This run uses the IHP SG13G2 PDK with a modified .lib file. The gates' delay, capacitance and power values were changed, so the results differ from those of the original IHP SG13G2. The other PDK files (.lef, .gds, wire RC) are unchanged.

===== config.mk =====
export PLATFORM = ihp-sg13g2
export DESIGN_NAME = sdram_arbiter
export DESIGN_NICKNAME = d
export VERILOG_FILES = /design/src/rtl/sdram_arbiter.sv
export SDC_FILE = /design/constraint.sdc
export NUM_CORES = 1
export LEC_CHECK = 0
export BUFFER_PORTS_ARGS = -buffer_cell sg13g2_buf_2
export CORE_MARGIN = 20
export CORE_UTILIZATION = 45
export CTS_CLUSTER_SIZE = 4
export DETAILED_ROUTE_END_ITERATION = 8
export GPL_TIMING_DRIVEN = 0
export LIB_FILES = /design/modified/sg13g2_stdcell_typ_1p20V_25C.lib
export PLACE_DENSITY = 0.74
export SYNTH_ARGS = -nofsm -noshare
export SYNTH_HDL_FRONTEND = slang
export SYNTH_SLANG_ARGS = --single-unit
export TNS_END_PERCENT = 100

===== constraint.sdc =====
create_clock -name clk -period 4 [get_ports clk]
set_clock_uncertainty 0.2 [all_clocks]
set_input_delay 0 -clock clk [delete_from_list [all_inputs] [get_ports clk]]
set_output_delay 0 -clock clk [all_outputs]
set_load 0.03 [all_outputs]

===== src/rtl/sdram_arbiter.sv =====
// sdram_arbiter: grants the SDRAM controller to SPI (priority) or user, with a grant watchdog
module sdram_arbiter #(
   parameter int ADDR_WIDTH = 32,
   parameter int DATA_WIDTH = 16,
   parameter int TIMEOUT    = 255
) (
   input  logic                  clk,
   input  logic                  reset,
   input  logic                  spi_critical,
   input  logic                  spi_refresh_inhibit,
   input  logic                  spi_req,
   input  logic [ADDR_WIDTH-1:0] spi_addr,
   output logic                  spi_ack,
   input  logic                  user_req,
   input  logic                  user_we,
   input  logic [ADDR_WIDTH-1:0] user_addr,
   input  logic [DATA_WIDTH-1:0] user_wr_data,
   input  logic [1:0]            user_wr_mask,
   output logic                  user_ack,
   output logic                  user_idle,
   output logic [DATA_WIDTH-1:0] rd_data,
   output logic                  sd_enable,
   output logic                  sd_we,
   output logic [ADDR_WIDTH-1:0] sd_addr,
   output logic [DATA_WIDTH-1:0] sd_wr_data,
   output logic [1:0]            sd_wr_mask,
   input  logic [DATA_WIDTH-1:0] sd_rd_data,
   input  logic                  sd_ack_level,
   input  logic                  sd_idle,
   output logic                  sd_refresh_inhibit,
   output logic                  owner_spi,
   output logic [7:0]            timeout_count
);
   typedef enum logic [1:0] {IDLE, SPI_ACC, USER_ACC, RELEASE} state_t;
   localparam logic [7:0] WD_LIMIT = 8'(TIMEOUT - 1);
   state_t                state_q, state_d;
   logic [7:0]            wd_q, wd_d, timeout_count_q, timeout_count_d;
   logic                  sd_enable_q, sd_enable_d, sd_we_q, sd_we_d;
   logic [ADDR_WIDTH-1:0] sd_addr_q, sd_addr_d;
   logic [DATA_WIDTH-1:0] sd_wr_data_q, sd_wr_data_d, rd_data_q, rd_data_d;
   logic [1:0]            sd_wr_mask_q, sd_wr_mask_d;
   logic                  spi_ack_q, spi_ack_d, user_ack_q, user_ack_d;
   logic                  owner_spi_q, owner_spi_d, ref_inh_q, ref_inh_d;
   always_comb begin
      state_d         = state_q;
      wd_d            = wd_q;
      timeout_count_d = timeout_count_q;
      sd_enable_d     = sd_enable_q;
      sd_we_d         = sd_we_q;
      sd_addr_d       = sd_addr_q;
      sd_wr_data_d    = sd_wr_data_q;
      sd_wr_mask_d    = sd_wr_mask_q;
      rd_data_d       = rd_data_q;
      spi_ack_d       = 1'b0;
      user_ack_d      = 1'b0;
      owner_spi_d     = owner_spi_q;
      ref_inh_d       = spi_critical && spi_refresh_inhibit;
      case (state_q)
         IDLE: begin
            if (spi_req) begin
               state_d      = SPI_ACC;
               wd_d         = 8'd0;
               sd_enable_d  = 1'b1;
               sd_we_d      = 1'b0;
               sd_addr_d    = spi_addr;
               sd_wr_data_d = DATA_WIDTH'(16'hDEAD);
               sd_wr_mask_d = 2'b00;
               owner_spi_d  = 1'b1;
            end else if (user_req && !spi_critical) begin
               state_d      = USER_ACC;
               wd_d         = 8'd0;
               sd_enable_d  = 1'b1;
               sd_we_d      = user_we;
               sd_addr_d    = user_addr;
               sd_wr_data_d = user_wr_data;
               sd_wr_mask_d = user_wr_mask;
               owner_spi_d  = 1'b0;
            end
         end
         SPI_ACC, USER_ACC: begin
            wd_d = wd_q + 8'd1;
            if (sd_ack_level) begin
               state_d     = RELEASE;
               sd_enable_d = 1'b0;
               rd_data_d   = sd_rd_data;
               spi_ack_d   = state_q == SPI_ACC;
               user_ack_d  = state_q == USER_ACC;
            end else if (wd_q == WD_LIMIT) begin
               state_d         = RELEASE;
               sd_enable_d     = 1'b0;
               timeout_count_d = (timeout_count_q == 8'hFF) ? timeout_count_q : timeout_count_q + 8'd1;
            end
         end
         RELEASE: state_d = sd_ack_level ? RELEASE : IDLE;
      endcase
   end
   always_ff @(posedge clk or posedge reset) begin
      if (reset) begin
         state_q         <= IDLE;
         wd_q            <= '0;
         timeout_count_q <= '0;
         sd_enable_q     <= 1'b0;
         sd_we_q         <= 1'b0;
         sd_addr_q       <= '0;
         sd_wr_data_q    <= '0;
         sd_wr_mask_q    <= '0;
         rd_data_q       <= '0;
         spi_ack_q       <= 1'b0;
         user_ack_q      <= 1'b0;
         owner_spi_q     <= 1'b0;
         ref_inh_q       <= 1'b0;
      end else begin
         state_q         <= state_d;
         wd_q            <= wd_d;
         timeout_count_q <= timeout_count_d;
         sd_enable_q     <= sd_enable_d;
         sd_we_q         <= sd_we_d;
         sd_addr_q       <= sd_addr_d;
         sd_wr_data_q    <= sd_wr_data_d;
         sd_wr_mask_q    <= sd_wr_mask_d;
         rd_data_q       <= rd_data_d;
         spi_ack_q       <= spi_ack_d;
         user_ack_q      <= user_ack_d;
         owner_spi_q     <= owner_spi_d;
         ref_inh_q       <= ref_inh_d;
      end
   end
   assign spi_ack            = spi_ack_q;
   assign user_ack           = user_ack_q;
   assign user_idle          = sd_idle && !spi_critical && state_q == IDLE;
   assign rd_data            = rd_data_q;
   assign sd_enable          = sd_enable_q;
   assign sd_we              = sd_we_q;
   assign sd_addr            = sd_addr_q;
   assign sd_wr_data         = sd_wr_data_q;
   assign sd_wr_mask         = sd_wr_mask_q;
   assign sd_refresh_inhibit = ref_inh_q;
   assign owner_spi          = owner_spi_q;
   assign timeout_count      = timeout_count_q;
endmodule


===== ihp-sg13g2_excerpts/config.mk =====
# Excerpt of ihp-sg13g2/config.mk
# The design's config.mk overrides what is set with ?=.
export DONT_USE_CELLS += \
sg13g2_lgcp_1 \
sg13g2_sighold \
sg13g2_slgcp_1 \
sg13g2_dfrbp_2
export CORE_MARGIN ?= 17.5
export PLACE_DENSITY ?= 0.65
export MIN_ROUTING_LAYER    ?= Metal2
export MAX_ROUTING_LAYER    ?= Metal5

===== ihp-sg13g2_excerpts/tech.lef =====
# Excerpt of ihp-sg13g2/lef/sg13g2_tech.lef
LAYER Metal2
  TYPE ROUTING ;
  DIRECTION VERTICAL ;
  PITCH 0.48 ;
  WIDTH 0.20 ;
END Metal2
LAYER Metal3
  TYPE ROUTING ;
  DIRECTION HORIZONTAL ;
  PITCH 0.42 ;
  WIDTH 0.20 ;
END Metal3
LAYER Metal4
  TYPE ROUTING ;
  DIRECTION VERTICAL ;
  PITCH 0.48 ;
  WIDTH 0.20 ;
END Metal4
LAYER Metal5
  TYPE ROUTING ;
  DIRECTION HORIZONTAL ;
  PITCH 0.42 ;
  WIDTH 0.20 ;
END Metal5
# Excerpt of ihp-sg13g2/lef/sg13g2_stdcell.lef
SITE CoreSite
  CLASS CORE ;
  SIZE 0.48 BY 3.78 ;
END CoreSite

===== ihp-sg13g2_excerpts/setRC.tcl =====
# Excerpt of ihp-sg13g2/setRC.tcl
# kohm/um and pF/um, for estimates until the routed wires are extracted.
set_layer_rc -layer Metal2 -resistance 2.53519E-03 -capacitance 1.69121E-04
set_layer_rc -layer Metal3 -resistance 1.54329E-03 -capacitance 1.82832E-04
set_layer_rc -layer Metal4 -resistance 6.31424E-04 -capacitance 1.66454E-04
set_layer_rc -layer Metal5 -resistance 6.84051E-04 -capacitance 8.57431E-05
set_wire_rc -signal -resistance 2.07259E-03 -capacitance 1.73072E-04
set_wire_rc -clock -resistance 2.48603E-03 -capacitance 1.44812E-04

===== ihp-sg13g2_excerpts/modified/cells.lib =====
/* modified .lib (not the original values) */
/* An excerpt, not the whole library; the values are the modified ones that the flow read. It holds,
   for a selection of cell families, the type with the most instances after synthesis. Some cells of
   the worst setup path after synthesis are included. Some of that path's arcs have their delay
   table, with only the index points near the path's slews and loads. Where several tables fit an
   arc's edges, the slowest sets its delay; tables that set no delay on this path are left out. The
   other tables are samples, cut to their first index points. Other cells, attributes and tables are
   omitted. */
/* /design/modified/sg13g2_stdcell_typ_1p20V_25C.lib (modified) */
library (sg13g2_stdcell_typ_1p20V_25C) {
  delay_model : table_lookup;
  capacitive_load_unit (1,pf);
  leakage_power_unit : "1pW";
  time_unit : "1ns";
  voltage_unit : "1V";
  input_threshold_pct_fall : 50;
  input_threshold_pct_rise : 50;
  nom_voltage : 1.2;
  output_threshold_pct_fall : 50;
  output_threshold_pct_rise : 50;
  slew_lower_threshold_pct_fall : 20;
  slew_lower_threshold_pct_rise : 20;
  slew_upper_threshold_pct_fall : 80;
  slew_upper_threshold_pct_rise : 80;
  power_lut_template (POWER_7x7ds1) {
    variable_1 : input_transition_time;
    variable_2 : total_output_net_capacitance;
  }
  lu_table_template (TIMING_DELAY_7x7ds1) {
    variable_1 : input_net_transition;
    variable_2 : total_output_net_capacitance;
  }
  power_lut_template (passive_POWER_7x1ds1) {
    variable_1 : input_transition_time;
  }
  cell (sg13g2_a21oi_1) {
    area : 9.072;
    cell_leakage_power : 199.19;
    pin (Y) {
      direction : "output";
      function : "!((A1*A2)+B1)";
      timing () {
        related_pin : "A1";
        timing_sense : negative_unate;
        timing_type : combinational;
        cell_rise (TIMING_DELAY_7x7ds1) {
          index_1 ("0.0186, 0.0966, 0.174");
          index_2 ("0.001, 0.0234");
          values ( \
            "0.0361209, 0.137601", \
            "0.0559388, 0.162595", \
            "0.0667872, 0.183608" \
          );
        }
      }
    }
    pin (A1) {
      direction : "input";
      capacitance : 0.00259197;
    }
    pin (A2) {
      direction : "input";
      capacitance : 0.00262256;
    }
    pin (B1) {
      direction : "input";
      capacitance : 0.00247533;
    }
  }
  cell (sg13g2_and2_1) {
    area : 9.072;
    cell_leakage_power : 293.109;
    pin (X) {
      direction : "output";
      function : "(A*B)";
    }
    pin (A) {
      direction : "input";
      capacitance : 0.00292394;
    }
    pin (B) {
      direction : "input";
      capacitance : 0.00291654;
    }
  }
  cell (sg13g2_and4_1) {
    area : 14.5152;
    pin (X) {
      direction : "output";
      function : "(A*B*C*D)";
      timing () {
        related_pin : "B";
        timing_sense : positive_unate;
        timing_type : combinational;
        cell_rise (TIMING_DELAY_7x7ds1) {
          index_1 ("0.0186, 0.0966");
          index_2 ("0.001, 0.0234, 0.039");
          values ( \
            "0.147996, 0.244525, 0.296685", \
            "0.182173, 0.279032, 0.33174" \
          );
        }
      }
      timing () {
        related_pin : "C";
        timing_sense : positive_unate;
        timing_type : combinational;
        cell_rise (TIMING_DELAY_7x7ds1) {
          index_1 ("0.0186, 0.0966");
          index_2 ("0.001, 0.0234");
          values ( \
            "0.157385, 0.253915", \
            "0.190223, 0.287087" \
          );
        }
      }
    }
    pin (A) {
      direction : "input";
      capacitance : 0.00272524;
    }
    pin (B) {
      direction : "input";
      capacitance : 0.00287016;
    }
    pin (C) {
      direction : "input";
      capacitance : 0.00286487;
    }
    pin (D) {
      direction : "input";
      capacitance : 0.00287402;
    }
  }
  cell (sg13g2_buf_1) {
    area : 7.2576;
    cell_leakage_power : 225.047;
    pin (X) {
      direction : "output";
      function : "A";
    }
    pin (A) {
      direction : "input";
      capacitance : 0.00192388;
    }
  }
  cell (sg13g2_buf_8) {
    area : 23.5872;
    pin (X) {
      direction : "output";
      function : "A";
      timing () {
        related_pin : "A";
        timing_sense : positive_unate;
        timing_type : combinational;
        cell_rise (TIMING_DELAY_7x7ds1) {
          index_1 ("0.0186, 0.0966");
          index_2 ("0.001, 0.1872");
          values ( \
            "0.0586639, 0.135147", \
            "0.0983624, 0.17608" \
          );
        }
      }
    }
    pin (A) {
      direction : "input";
      capacitance : 0.00728091;
    }
  }
  cell (sg13g2_dfrbpq_1) {
    area : 48.9888;
    cell_leakage_power : 551.357;
    pin (Q) {
      direction : "output";
      function : "IQ";
      timing () {
        related_pin : "CLK";
        timing_sense : non_unate;
        timing_type : rising_edge;
        cell_rise (TIMING_DELAY_7x7ds1) {
          index_1 ("0.0186, 0.0966");
          index_2 ("0.001, 0.0234");
          values ( \
            "0.12036, 0.170598", \
            "0.14929, 0.199971" \
          );
        }
      }
    }
    pin (CLK) {
      direction : "input";
      capacitance : 0.00276968;
      internal_power () {
        rise_power (passive_POWER_7x1ds1) {
          index_1 ("0.0186, 0.0966, 0.174");
          values ( \
            "0.00894791, 0.00863501, 0.00865639" \
          );
        }
      }
    }
    pin (D) {
      direction : "input";
      capacitance : 0.00141962;
    }
    pin (RESET_B) {
      direction : "input";
      capacitance : 0.00508666;
    }
    ff (IQ,IQN) {
      clear : "RESET_B'";
      clocked_on : "CLK";
      next_state : "D";
    }
  }
  cell (sg13g2_inv_1) {
    area : 5.4432;
    cell_leakage_power : 110.886;
    pin (Y) {
      direction : "output";
      function : "!(A)";
      timing () {
        related_pin : "A";
        timing_sense : negative_unate;
        timing_type : combinational;
        cell_rise (TIMING_DELAY_7x7ds1) {
          index_1 ("0.0186, 0.0966");
          index_2 ("0.001, 0.0234, 0.039");
          values ( \
            "0.0141896, 0.0585789, 0.0884145", \
            "0.027485, 0.0878915, 0.118916" \
          );
        }
      }
    }
    pin (A) {
      direction : "input";
      capacitance : 0.00252336;
    }
  }
  cell (sg13g2_mux2_1) {
    area : 18.144;
    cell_leakage_power : 362.118;
    pin (X) {
      direction : "output";
      function : "(!S*A0)+(S*A1)";
      timing () {
        related_pin : "S";
        timing_sense : negative_unate;
        timing_type : combinational;
        when : "(A0 * !A1)";
        cell_rise (TIMING_DELAY_7x7ds1) {
          index_1 ("0.0186, 0.0966, 0.174, 0.3294");
          index_2 ("0.001, 0.0234");
          values ( \
            "0.0878271, 0.140451", \
            "0.113136, 0.165839", \
            "0.128875, 0.181559", \
            "0.151216, 0.203948" \
          );
        }
      }
      internal_power () {
        related_pin : "S";
        rise_power (POWER_7x7ds1) {
          index_1 ("0.0186, 0.0966, 0.174");
          index_2 ("0.001, 0.0234");
          values ( \
            "0.00862293, 0.0089845", \
            "0.00853616, 0.00887939", \
            "0.00850652, 0.00878249" \
          );
        }
      }
    }
    pin (A0) {
      direction : "input";
      capacitance : 0.00311422;
    }
    pin (A1) {
      direction : "input";
      capacitance : 0.00323076;
    }
    pin (S) {
      direction : "input";
      capacitance : 0.00565635;
    }
  }
  cell (sg13g2_nand2_1) {
    area : 7.2576;
    cell_leakage_power : 128.368;
    pin (Y) {
      direction : "output";
      function : "!(A*B)";
    }
    pin (A) {
      direction : "input";
      capacitance : 0.0034054;
    }
    pin (B) {
      direction : "input";
      capacitance : 0.00351418;
    }
  }
  cell (sg13g2_nand4_1) {
    area : 10.8864;
    pin (Y) {
      direction : "output";
      function : "!(A*B*C*D)";
      timing () {
        related_pin : "C";
        timing_sense : negative_unate;
        timing_type : combinational;
        cell_fall (TIMING_DELAY_7x7ds1) {
          index_1 ("0.0186, 0.0966");
          index_2 ("0.001, 0.0234");
          values ( \
            "0.0791897, 0.257114", \
            "0.10484, 0.287102" \
          );
        }
      }
    }
    pin (A) {
      direction : "input";
      capacitance : 0.00338782;
    }
    pin (B) {
      direction : "input";
      capacitance : 0.0035522;
    }
    pin (C) {
      direction : "input";
      capacitance : 0.0035743;
    }
    pin (D) {
      direction : "input";
      capacitance : 0.00353922;
    }
  }
  cell (sg13g2_nor2b_1) {
    area : 9.072;
    cell_leakage_power : 250.095;
    pin (Y) {
      direction : "output";
      function : "!(A+!B_N)";
      timing () {
        related_pin : "A";
        timing_sense : negative_unate;
        timing_type : combinational;
        cell_rise (TIMING_DELAY_7x7ds1) {
          index_1 ("0.0186, 0.0966");
          index_2 ("0.001, 0.0234");
          values ( \
            "0.0335559, 0.159684", \
            "0.0553414, 0.193192" \
          );
        }
      }
    }
    pin (A) {
      direction : "input";
      capacitance : 0.00304042;
    }
    pin (B_N) {
      direction : "input";
      capacitance : 0.00235657;
    }
  }
  cell (sg13g2_o21ai_1) {
    area : 9.072;
    cell_leakage_power : 210.222;
    pin (Y) {
      direction : "output";
      function : "!((A1+A2)*B1)";
      timing () {
        related_pin : "A1";
        timing_sense : negative_unate;
        timing_type : combinational;
        cell_rise (TIMING_DELAY_7x7ds1) {
          index_1 ("0.0186, 0.0966");
          index_2 ("0.001, 0.0234, 0.039");
          values ( \
            "0.051468, 0.172193, 0.254858", \
            "0.0734182, 0.197145, 0.280027" \
          );
        }
      }
      internal_power () {
        related_pin : "B1";
        rise_power (POWER_7x7ds1) {
          index_1 ("0.0186, 0.0966, 0.174");
          index_2 ("0.001, 0.0234, 0.039");
          values ( \
            "0.00136365, 0.00177718, 0.00177104", \
            "0.00124016, 0.00158713, 0.0016185", \
            "0.00135955, 0.00147065, 0.00158044" \
          );
        }
      }
    }
    pin (A1) {
      direction : "input";
      capacitance : 0.00380985;
    }
    pin (A2) {
      direction : "input";
      capacitance : 0.00377488;
    }
    pin (B1) {
      direction : "input";
      capacitance : 0.00362688;
    }
  }
  cell (sg13g2_xnor2_1) {
    area : 14.5152;
    cell_leakage_power : 389.534;
    pin (Y) {
      direction : "output";
      function : "!(A^B)";
      timing () {
        related_pin : "A";
        timing_sense : non_unate;
        timing_type : combinational;
        cell_rise (TIMING_DELAY_7x7ds1) {
          index_1 ("0.0186, 0.0966, 0.174");
          index_2 ("0.001, 0.0234");
          values ( \
            "0.0369893, 0.126762", \
            "0.0557177, 0.148636", \
            "0.0673521, 0.16753" \
          );
        }
      }
    }
    pin (A) {
      direction : "input";
      capacitance : 0.00545314;
    }
    pin (B) {
      direction : "input";
      capacitance : 0.00493566;
    }
  }
}

(results with the modified .lib)
The excerpt's cells in the synthesized netlist
Cells by type
  dfrbpq_1: count 90, area of all instances 4409.0 um^2
  nand2_1: count 44, area of all instances 319.3 um^2
  o21ai_1: count 40, area of all instances 362.9 um^2
  inv_1: count 37, area of all instances 201.4 um^2
  nor2b_1: count 36, area of all instances 326.6 um^2
  a21oi_1: count 35, area of all instances 317.5 um^2
  mux2_1: count 24, area of all instances 435.5 um^2
  buf_1: count 16, area of all instances 116.1 um^2
  nand4_1: count 6, area of all instances 65.3 um^2
  and2_1: count 5, area of all instances 45.4 um^2
  and4_1: count 3, area of all instances 43.5 um^2
  buf_8: count 2, area of all instances 47.2 um^2
  xnor2_1: count 2, area of all instances 29.0 um^2
  other types (17): count 68, area of all instances 725.0 um^2
  all cells: count 408, area of all instances 7443.7 um^2

Slew, load and delay along the worst setup path after synthesis
No wires, ideal clock.
Start of the path
  kind: reg-to-reg
  launch clock arrival: 0.0000 ns
Arcs
  dfrbpq_1: pins CLK->Q, edges rise->rise, slew at the input 0.0000 ns, fanout 5, output load 0.0169 pF, cell delay 0.1490 ns, arrival at the output 0.1490 ns
  and4_1: pins B->X, edges rise->rise, slew at the input 0.0602 ns, fanout 3, output load 0.0101 pF, cell delay 0.2053 ns, arrival at the output 0.3544 ns
  and4_1: pins C->X, edges rise->rise, slew at the input 0.0766 ns, fanout 1, output load 0.0074 pF, cell delay 0.2095 ns, arrival at the output 0.5638 ns
  buf_8: pins A->X, edges rise->rise, slew at the input 0.0650 ns, fanout 6, output load 0.0218 pF, cell delay 0.0909 ns, arrival at the output 0.6548 ns
  nand4_1: pins C->Y, edges rise->fall, slew at the input 0.0278 ns, fanout 1, output load 0.0056 pF, cell delay 0.1189 ns, arrival at the output 0.7737 ns
  mux2_1: pins S->X, edges fall->rise, slew at the input 0.1179 ns, fanout 1, output load 0.0014 pF, cell delay 0.1184 ns, arrival at the output 0.8921 ns
End of the path
  data arrival time: 0.8921 ns
  data required time: 3.7099 ns
  slack: 2.8178 ns

(results with the modified .lib)
==> impl_metrics.tcl <==
set metrics [dict create \
    worstPathArrival_ns 2.15 \
    regToRegStartpoint "state_q[1]$_DFFE_PP0P_" \
    r2r_end "sd_wr_data[14]$_DFFE_PP0P_" \
    layoutNonFillerInstCount 799 \
    routed_wl_um 23700 \
    holdWs_ns 0.00485 \
    worst_hold_path.num_cells 5 \
    avgSynthCellArea_um2 18.2 \
    coreArea_um2 16000 \
    grt_usage_pct 10.8 \
    row_count 33 \
    tightest_slew_ns 0.327 \
    cap_viol_max_count 0 \
    ff2ff_path_depth 9 \
    final_common_cell "buf_2" \
    period_needed_ns 2.11 \
    fin_tns_setup_ns 0 \
    crit_fanout 8 \
    cp_slowest_cell "dlygate4sd3_1" \
    worstPathCellList "dlygate4sd3_1 > buf_2 > buf_1 > buf_1 > buf_1 > buf_1 > a21oi_1 > dlygate4sd3_1 > o21ai_1 > dlygate4sd3_1" \
    grt_max_degree 17 \
    dpl_cell_area_um2 9380 \
    drive_gt1_share_pct 27.8 \
    critPathCaptureType "register" \
    dieHeight_um 169 \
    gp_congestion 0.591 \
    drv_fanout 1 \
    max_freq_mhz 475 \
    crit_start "spi_req" \
    fp.dieW_um 169 \
    maxSlewViolCount 0 \
    violations "max-fanout violations" \
    yosysUniqueCellTypes 30 \
    powerDensity_nw_per_um2 256 \
    worstHoldStart "spi_critical" \
    synth_warnings 1 \
    drt_first_pass_iters 4 \
    final_core_util_pct 76.7 \
    synth-seq-cells 90 \
    antenna_found_initial 0 \
    place_hpwl_um 15600 \
    ctsRootBufferMaster "buf_4" \
    drcViolationCount 0 \
    grt_pass1_vias 4489 \
    pin_count 188 \
    clkLatencyLatePin_ns 0.34 \
    h-tree-depth 4 \
    fin_nets 902 \
    status "finished, violations left" \
    cts_setup_buffers 0 \
    rsz0062_at_grt "false" \
    vias_per_cell 5.71 \
    io_buffer_count 185 \
    path_common_cell "buf_1" \
    netlist_instances 408 \
    start_util_pct 46.6 \
    fp.dieArea_um2 28400 \
    synthTopCellsByArea "dfrbpq_1 59%, mux2_1 5.9%, o21ai_1 4.9%, nor2b_1 4.4%, nand2_1 4.3%" \
    cts_tree "built" \
    r2r_slack_ns 2.07 \
    finalSetupViolations 0 \
    hold_violations 0 \
    layout-area-overhead-vs-synth_pct 64.6 \
    nWellTaps 0 \
    total_power_mw 3.14 \
    synth_fp_nets 515 \
    grt_overflow 0 \
    relSlewSlack_pct 86.9 \
    p_leak_nw 547 \
    ant_nets 0 \
    synth_top_area_share_pct 59.2 \
    worst_setup_path_start_kind "primary input" \
    hp-class "primary input to register" \
    path_clk_slew_ns 0.04 \
    crit_type "primary input to register" \
    routedWlPerCell_um 29.6 \
    finalInstanceArea_um2 12300 \
    synth_area_leader_cell "dfrbpq_1" \
    cts_buffers 17 \
    synth_seq_area_share_pct 59.2 \
    mostFrequentLayoutCells "189 x buf_2, 146 x dlygate4sd3_1, 90 x dfrbpq_1" \
    cpPeakStageDelay_ns 0.41 \
    clk_path_buf_depth 2 \
    clkSinkCount 90 \
    dp.cells 629 \
    required_ns 4.05 \
    period_share_pct 52.6 \
    diodes 0 \
    hold_end "wd_q[0]$_DFFE_PP0P_" \
    first_iter_violations 337 \
    vias 4562 \
    final.setup.worst_slack_ns 1.89 \
    vdd_ir_drop_max_mv 3.45 \
    dp_worst_setup_slack_ns 2.44 \
    syn_area_um2 7440 \
    grt_pass1_wl_um 33900 \
]
-- cells in the mapped netlist --
cell type / n
nand4_1: 6
a21oi_1: 35
mux2_1: 24
a21o_1: 2
nor3_1: 2
xnor2_1: 2
a221oi_1: 1
nor4_1: 3
and3_1: 1
nor3_2: 1
buf_8: 2
nor4_2: 1
dfrbpq_1: 90
nand2b_1: 6
buf_4: 4
and4_1: 3
xor2_1: 1
nor2_1: 4
nand3b_1: 1
buf_2: 4
a22oi_1: 21
nand3_1: 14
inv_1: 37
nand2_2: 1
o21ai_1: 40
nor2b_2: 1
buf_1: 16
nand2_1: 44
nor2b_1: 36
and2_1: 5
-- state kept, by name (all words and copies together) (netlist names), 2 cells and up --
register       cells
wd_q               8
sd_wr_mask         2
sd_wr_data        16
state_q            2
rd_data           16
timeout_count      8
sd_addr           32
-- worst max path at each step --
stage                                 end  slack, ns  cells past startpoint
5_1_grt           sd_addr[15]$_DFFE_PP0P_       1.79                     10
4_1_cts        sd_wr_data[14]$_DFFE_PP0P_       2.09                      9
2_1_floorplan       owner_spi$_DFFE_PP0P_       2.60                      1
3_3_place_gp    sd_wr_data[6]$_DFFE_PP0P_       2.17                      2
3_5_place_dp    sd_wr_data[3]$_DFFE_PP0P_       2.44                      7
6_report          sd_addr[15]$_DFFE_PP0P_       1.89                     10
-- cell families (layout without fill, tap and decap cells) --
| kind of cell | Yosys count | after routing | share of synthesized area [%] |
|---|---|---|---|
| buffers and inverters | 63 | 454 | 6.17 |
| AOI/OAI and AO/OA | 99 | 99 | 12.7 |
| DFF | 90 | 90 | 59.2 |
| and+or+nand+nor | 129 | 129 | 15.4 |
| xor gates and xnor gates | 3 | 3 | 0.585 |
| muxes | 24 | 24 | 5.85 |
-- power by group --
part	switching, mW	total (mW)	internal [mW]
registers	0.127	1.49	1.37
logic	0.713	1.18	0.466
clock network	0.230	0.468	0.238
total	1.07	3.14	2.07
-- critical path, delay by kind of cell --
family | cells | cell delay (ns)
AO/OA/AOI/OAI | 2 | 0.14
buffers and inverters | 8 | 2.01
-- final cells by class --
cell class	instances	area, um2
plain buffers	26	258
clock buffers	23	479
fillers	633	3730
inverters	37	201
multi-input cells	255	2580
flip-flops and latches	90	4410
repair buffers	368	4330
-- timing repair --
action                                 CTS  global route
hold buffers                           132            14
resized for setup                        0             0
endpoints found under the hold margin   94            21
-- layer usage --
layer	routed length, um	track usage, %	vias to the layer above	share of wire (%)
Metal5	20	0	-	0.084
Metal3	9070	14.6	162	38
Metal1	-	-	2237	-
Metal2	13400	30.0	2161	57
Metal4	1190	0.418	2	5.0
Note: power is estimated with default switching activity, not from simulation.
